## config.mk

```make
export PLATFORM = ihp-sg13g2
export DESIGN_NAME = single_ifetch
export DESIGN_NICKNAME = d
export VERILOG_FILES = /design/src/rtl/single_ifetch.sv
export SDC_FILE = /design/constraint.sdc
export NUM_CORES = 1
export LEC_CHECK = 0
export ABC_CLOCK_PERIOD_IN_PS = 4150
export BUFFER_PORTS_ARGS = -buffer_cell sg13g2_buf_2
export CAP_MARGIN = 20
export CORE_ASPECT_RATIO = 0.7
export CORE_MARGIN = 24
export CORE_UTILIZATION = 55
export CTS_CLUSTER_SIZE = 8
export DETAILED_ROUTE_END_ITERATION = 7
export PLACE_DENSITY = 0.84
export SYNTH_ARGS = -nofsm -noshare
export SYNTH_HDL_FRONTEND = slang
export SYNTH_SLANG_ARGS = --single-unit
export TNS_END_PERCENT = 1
```

## constraint.sdc

```tcl
create_clock -name clk -period 4.15 [get_ports clk]
set_input_delay 0.2075 -clock clk [delete_from_list [all_inputs] [get_ports clk]]
set_output_delay 0.2075 -clock clk [all_outputs]
set_load 0.01 [all_outputs]
```

## src/rtl/single_ifetch.sv

```systemverilog
// single_ifetch: instruction fetch stage of the single-cycle MIPS core.
// It owns the PC, fetches one word at a time over a req/ack handshake and holds
// the fetched word for the datapath until the datapath retires it.
// The optional wait-cycle counter is enabled by defining IFETCH_PERF_CNT_EN.
module single_ifetch #(
  parameter logic [31:0] RESET_PC = 32'h0000_0000
) (
  input  logic        clk,
  input  logic        rst_n,
  input  logic        stall,
  input  logic        branch_taken,
  input  logic [31:0] branch_offset,
  input  logic        jump,
  input  logic [25:0] jump_index,
  output logic [31:0] imem_addr,
  output logic        imem_req,
  input  logic        imem_ack,
  input  logic [31:0] imem_rdata,
  output logic [31:0] inst,
  output logic        inst_valid,
  output logic [31:0] pc,
  output logic [31:0] pc_plus4,
  output logic [15:0] imm16
`ifdef IFETCH_PERF_CNT_EN
  ,
  output logic [31:0] perf_wait_cnt
`endif
);

  typedef enum logic [1:0] {
    IDLE  = 2'd0,
    FETCH = 2'd1,
    VALID = 2'd2
  } state_e;

  state_e      state_q;
  logic [31:0] pc_q;
  logic [31:0] inst_q;
  logic        req_q;
  logic        valid_q;

  logic [31:0] pc_plus4_d;
  logic [31:0] next_pc_d;
  logic        retire_d;

  // Branch target: the word offset is scaled to bytes and added with 32-bit
  // wrap-around, so negative offsets step backwards through the address space.
  function automatic logic [31:0] branch_target(input logic [31:0] pc4,
                                                input logic [31:0] word_off);
    logic signed [31:0] off_s;
    logic signed [31:0] sum_s;
    off_s = $signed(word_off);
    sum_s = $signed(pc4) + (off_s <<< 2);
    return $unsigned(sum_s);
  endfunction

  // J-type target keeps the 256 MB region of the delay-slot address.
  function automatic logic [31:0] jump_target(input logic [31:0] pc4,
                                              input logic [25:0] index);
    return {pc4[31:28], index, 2'b00};
  endfunction

  assign pc_plus4_d = pc_q + 32'd4;
  assign retire_d   = (state_q == VALID) && !stall;

  // Select the PC of the instruction after the current one; jump beats branch.
  always_comb begin
    next_pc_d = pc_plus4_d;
    if (jump) begin
      next_pc_d = jump_target(pc_plus4_d, jump_index);
    end else if (branch_taken) begin
      next_pc_d = branch_target(pc_plus4_d, branch_offset);
    end
  end

  // Fetch FSM with registered request/valid outputs; reset overrides everything.
  always_ff @(posedge clk) begin
    if (!rst_n) begin
      state_q <= IDLE;
      pc_q    <= RESET_PC;
      inst_q  <= 32'h0000_0000;
      req_q   <= 1'b0;
      valid_q <= 1'b0;
    end else begin
      case (state_q)
        IDLE: begin
          state_q <= FETCH;
          req_q   <= 1'b1;
          valid_q <= 1'b0;
        end
        FETCH: begin
          // The address stays on pc_q until memory answers.
          if (imem_ack) begin
            inst_q  <= imem_rdata;
            state_q <= VALID;
            req_q   <= 1'b0;
            valid_q <= 1'b1;
          end
        end
        VALID: begin
          // A stalled datapath keeps inst/pc frozen; late acks are ignored.
          if (retire_d) begin
            pc_q    <= next_pc_d;
            state_q <= FETCH;
            req_q   <= 1'b1;
            valid_q <= 1'b0;
          end
        end
        default: begin
          state_q <= IDLE;
          req_q   <= 1'b0;
          valid_q <= 1'b0;
        end
      endcase
    end
  end

`ifdef IFETCH_PERF_CNT_EN
  logic [31:0] perf_cnt_q;
  logic [31:0] perf_cnt_d;
  logic        wait_cycle_d;

  assign wait_cycle_d = ((state_q == FETCH) && !imem_ack) ||
                        ((state_q == VALID) && stall);
  assign perf_cnt_d   = wait_cycle_d ? perf_cnt_q + 32'd1 : perf_cnt_q;

  // Count cycles lost to memory latency or datapath stalls; wraps at 2^32.
  always_ff @(posedge clk) begin
    if (!rst_n) begin
      perf_cnt_q <= 32'h0000_0000;
    end else begin
      perf_cnt_q <= perf_cnt_d;
    end
  end

  assign perf_wait_cnt = perf_cnt_q;
`endif

  assign imem_addr  = pc_q;
  assign imem_req   = req_q;
  assign inst       = inst_q;
  assign inst_valid = valid_q;
  assign pc         = pc_q;
  assign pc_plus4   = pc_plus4_d;
  assign imm16      = inst_q[15:0];

endmodule
```

==> key figures <==
Pwr
  • Power Density: 128.9 nW/um2
  • VDD IR-drop max: 4475 uV
  • P_leak: 0.4884 uW
  • Final Power: 1940 uW

STA
  • Slew margin rel.: 0.8556
  • Final Max Tran Viols: 0
  • Final setup fails: 0
  • Final hold vios: 0
  • Worst-Margin Slew: 0.3620 ns
  • RSZ-0062 raised after global routing: no
  • Max-fanout violation count: 1
  • Period utilisation layout: 0.9111
  • Max Clock Skew: 0.01109 ns
  • TNS Setup: 0 ns
  • FMAX: 264.5 MHz
  • Min Clock Period, post-route: 3.781 ns

Floorplan
  • I/O Pins: 242
  • Die W: 226.3 um
  • Core ar.: 21,540 um2
  • Row cnt: 32
  • Tap Cells: 0
  • Die Y: 172.8 um
  • Starting Density: 0.5683
  • Die footprint: 39,110 um2

Worst setup path
  • CP Capture Point: imem_addr[31]$_SDFFE_PN0P_
  • Reg2reg setup slack: 0.37 ns
  • Launch point of the worst path: imem_addr[4]$_SDFFE_PN0P_
  • Crit path kind: flop to flop
  • Reg2Reg Depth: 23
  • Crit path launch type: flop
  • Crit Path Max Fanout: 8
  • Crit path DAT: 3.95 ns
  • R2r endpoint: imem_addr[31]$_SDFFE_PN0P_
  • RR Startpoint: imem_addr[4]$_SDFFE_PN0P_
  • CP required: 4.32 ns
  • Worst Setup End Kind: flop

Yosys
  • Post-synth top area cell: dfrbpq_1
  • Post-synth top area share: 0.2561
  • Commonest register cell after synthesis: dfrbpq_1
  • Post-Syn Area per Cell: 11.92 um2
  • Post-synthesis register bit count: 64
  • Area contributors post-synth: dfrbpq_1 (26%), o21ai_1 (8.8%), xnor2_1 (7.6%), nand2_1 (7.5%), buf_1 (7.3%)
  • Synth warnings: 1
  • Cell count after synthesis: 1,027
  • Seq/Total Area, Yosys: 0.2561
  • Cell Area, Synth: 12,240 um2
  • Synth unique cells: 39

Final layout
  • Ant. Diodes: 0
  • Share of post-route cells with drive strength above 1: 0.2073
  • Layout filler cell count: 1,140
  • Area of the multi-input gates: 7655 um2
  • Fin nets: 1,391
  • Final std cells w/o fill: 1,293
  • Layout Cell Area excl Fill: 15,060 um2
  • Area growth syn-to-layout: 23.00%
  • Finished Core Util: 0.6990
  • Storage cell area: 3135 um2

GRT
  • Grt total ovfl: 0
  • GRT Util Overall: 0.1114
  • First-pass GRT wire length: 51.79 mm
  • Initial antenna violation count: 0
  • Largest net degree at the start of global routing: 17
  • Vias in the first global route: 7,750

Clocking
  • CTS tree: built
  • Setup bufs post-CTS: 0
  • Clock Path Buffers: 2
  • Clock tree sinks: 64
  • Clk slew on worst S/H paths: 0.03 ns
  • Post-CTS Resized: 0
  • Root buffer cell: buf_8
  • CTS buffer count: 17
  • Worst skew pair latency: 0.29 ns
  • # H-tree levels: 4
  • Hold buffers post-CTS: 0

Placement
  • Placed Area: 14,310 um2
  • Gpl congestion: 0.5904
  • Port Buf Inserts: 233
  • Post-DP HPWL: 27.92 mm
  • Placed insts: 1,276

Route
  • Post-DRT Antenna Nets: 0
  • 1st-iter DRT viols: 650
  • Drt via density: 5.915
  • Via count: 7,648
  • DRC violation count after routing: 0
  • Routed length per instance: 26.01 um
  • Total wire length: 33.63 mm
  • 1st-pass router iterations: 5

Run
  • Maximum capacitance violations: 0

Outcome
  • Outcome: finished, violations left
  • Violated checks: max-fanout violations

Min path
  • HP Start: imem_rdata[15]
  • Worst min-delay path category: input pin to flop
final cells by class:
cell class                      instances  share of cell area
Multi-Input combinational cell        775              0.5084
Tie cell                               70             0.03374
Timing Repair Buffer                  324              0.1844
Inverter                               43             0.01554
Sequential cell                        64              0.2082
Clock buffer                           17             0.04977
cell families (layout without fill, tap and decap cells):
family	Yosys count	count (layout)	synth area share
DFF	64	64	0.2561
other	2	70	0.001186
muxes	12	12	0.01793
buffers and inverters	186	384	0.1174
and+or+nand+nor	410	410	0.2917
xor gates and xnor gates	89	89	0.1055
AOI/OAI and AO/OA	264	264	0.2101
layout by cell type, fill, tap and decap left out:
master	n
and3_1	5
nor3_2	1
o21ai_1	119
a221oi_1	13
or3_1	9
nand2_2	2
xnor2_1	64
or4_1	2
a21oi_1	97
nand4_1	18
a22oi_1	17
nand2_1	127
nor2_1	89
a21o_1	12
nand3b_1	6
nor2b_1	12
mux2_1	11
tielo	6
buf_1	90
buf_16	16
tiehi	64
buf_2	234
and4_1	6
and2_2	1
nor3_1	39
mux2_2	1
xor2_1	25
nor4_2	5
dfrbpq_1	64
or2_1	14
nand3_1	30
inv_1	43
a21oi_2	6
nor2_2	1
nand2b_1	14
nor4_1	9
and2_1	20
buf_8	1
state kept, by name, summed over array words and instances, names as in the netlist:
register and cells:
inst_valid 1, imem_addr 30, inst 32, state_q 1
how the worst min path moves through the flow:
stage                     depth (start not counted)                 endpoint
after floorplan                                   2  state_q[0]$_SDFFE_PN0P_
after global placement                            2    inst[17]$_SDFFE_PN0P_
after detailed placement                          2    inst[17]$_SDFFE_PN0P_
after CTS                                         3    inst[15]$_SDFFE_PN0P_
after global routing                              3     inst[5]$_SDFFE_PN0P_
final                                             3    inst[15]$_SDFFE_PN0P_
cells in the mapped netlist, drive strengths merged, types with 13 or more instances:
cell type / instances
o21ai: 119
nand4: 18
buf: 143
dfrbpq: 64
nand3: 30
or2: 14
inv: 43
and2: 21
nand2b: 14
nand2: 129
a21oi: 103
a22oi: 17
xnor2: 64
nor2: 90
a221oi: 13
nor4: 14
xor2: 25
nor3: 40
worst max-delay path, stage by stage, from the launching register on:
cell and delay, ns:
dfrbpq_1 0.25, nand4_1 0.34, buf_1 0.23, buf_1 0.16
mux2_1 0.16, a22oi_1 0.09, a221oi_1 0.14, or3_1 0.21
a21oi_2 0.15, a21oi_2 0.06, nor4_2 0.20, a221oi_1 0.10
nor4_2 0.30, o21ai_1 0.09, a21oi_1 0.14, o21ai_1 0.11
a21oi_2 0.14, o21ai_1 0.09, a21oi_2 0.12, nand3b_1 0.10
and4_1 0.15, a221oi_1 0.10, or3_1 0.17, a21oi_2 0.06
power by group:
group	internal (uW)	switching [uW]
Sequential	863	13.0
Combinational	108	157
Clock	575	223
routing by layer:
metal | wire length, um | vias up | track usage
Metal5 | 83 | - | 0.0007075
Metal3 | 15370 | 203 | 0.1858
Metal2 | 17260 | 3511 | 0.2658
Metal4 | 915 | 7 | 0.0009921
Metal1 | - | 3927 | -
stage by stage:
step | hold WS, ns | setup slack (ns)
5_1_grt | 0.06028 | 0.03943
4_1_cts | 0.06540 | 0.4197
2_1_floorplan | 0.2921 | 0.9146
6_report | 0.08763 | 0.3689
3_5_place_dp | 0.2993 | 0.4441
3_3_place_gp | 0.2965 | 0.5316
No activity file was read; power rests on OpenSTA's default activity.
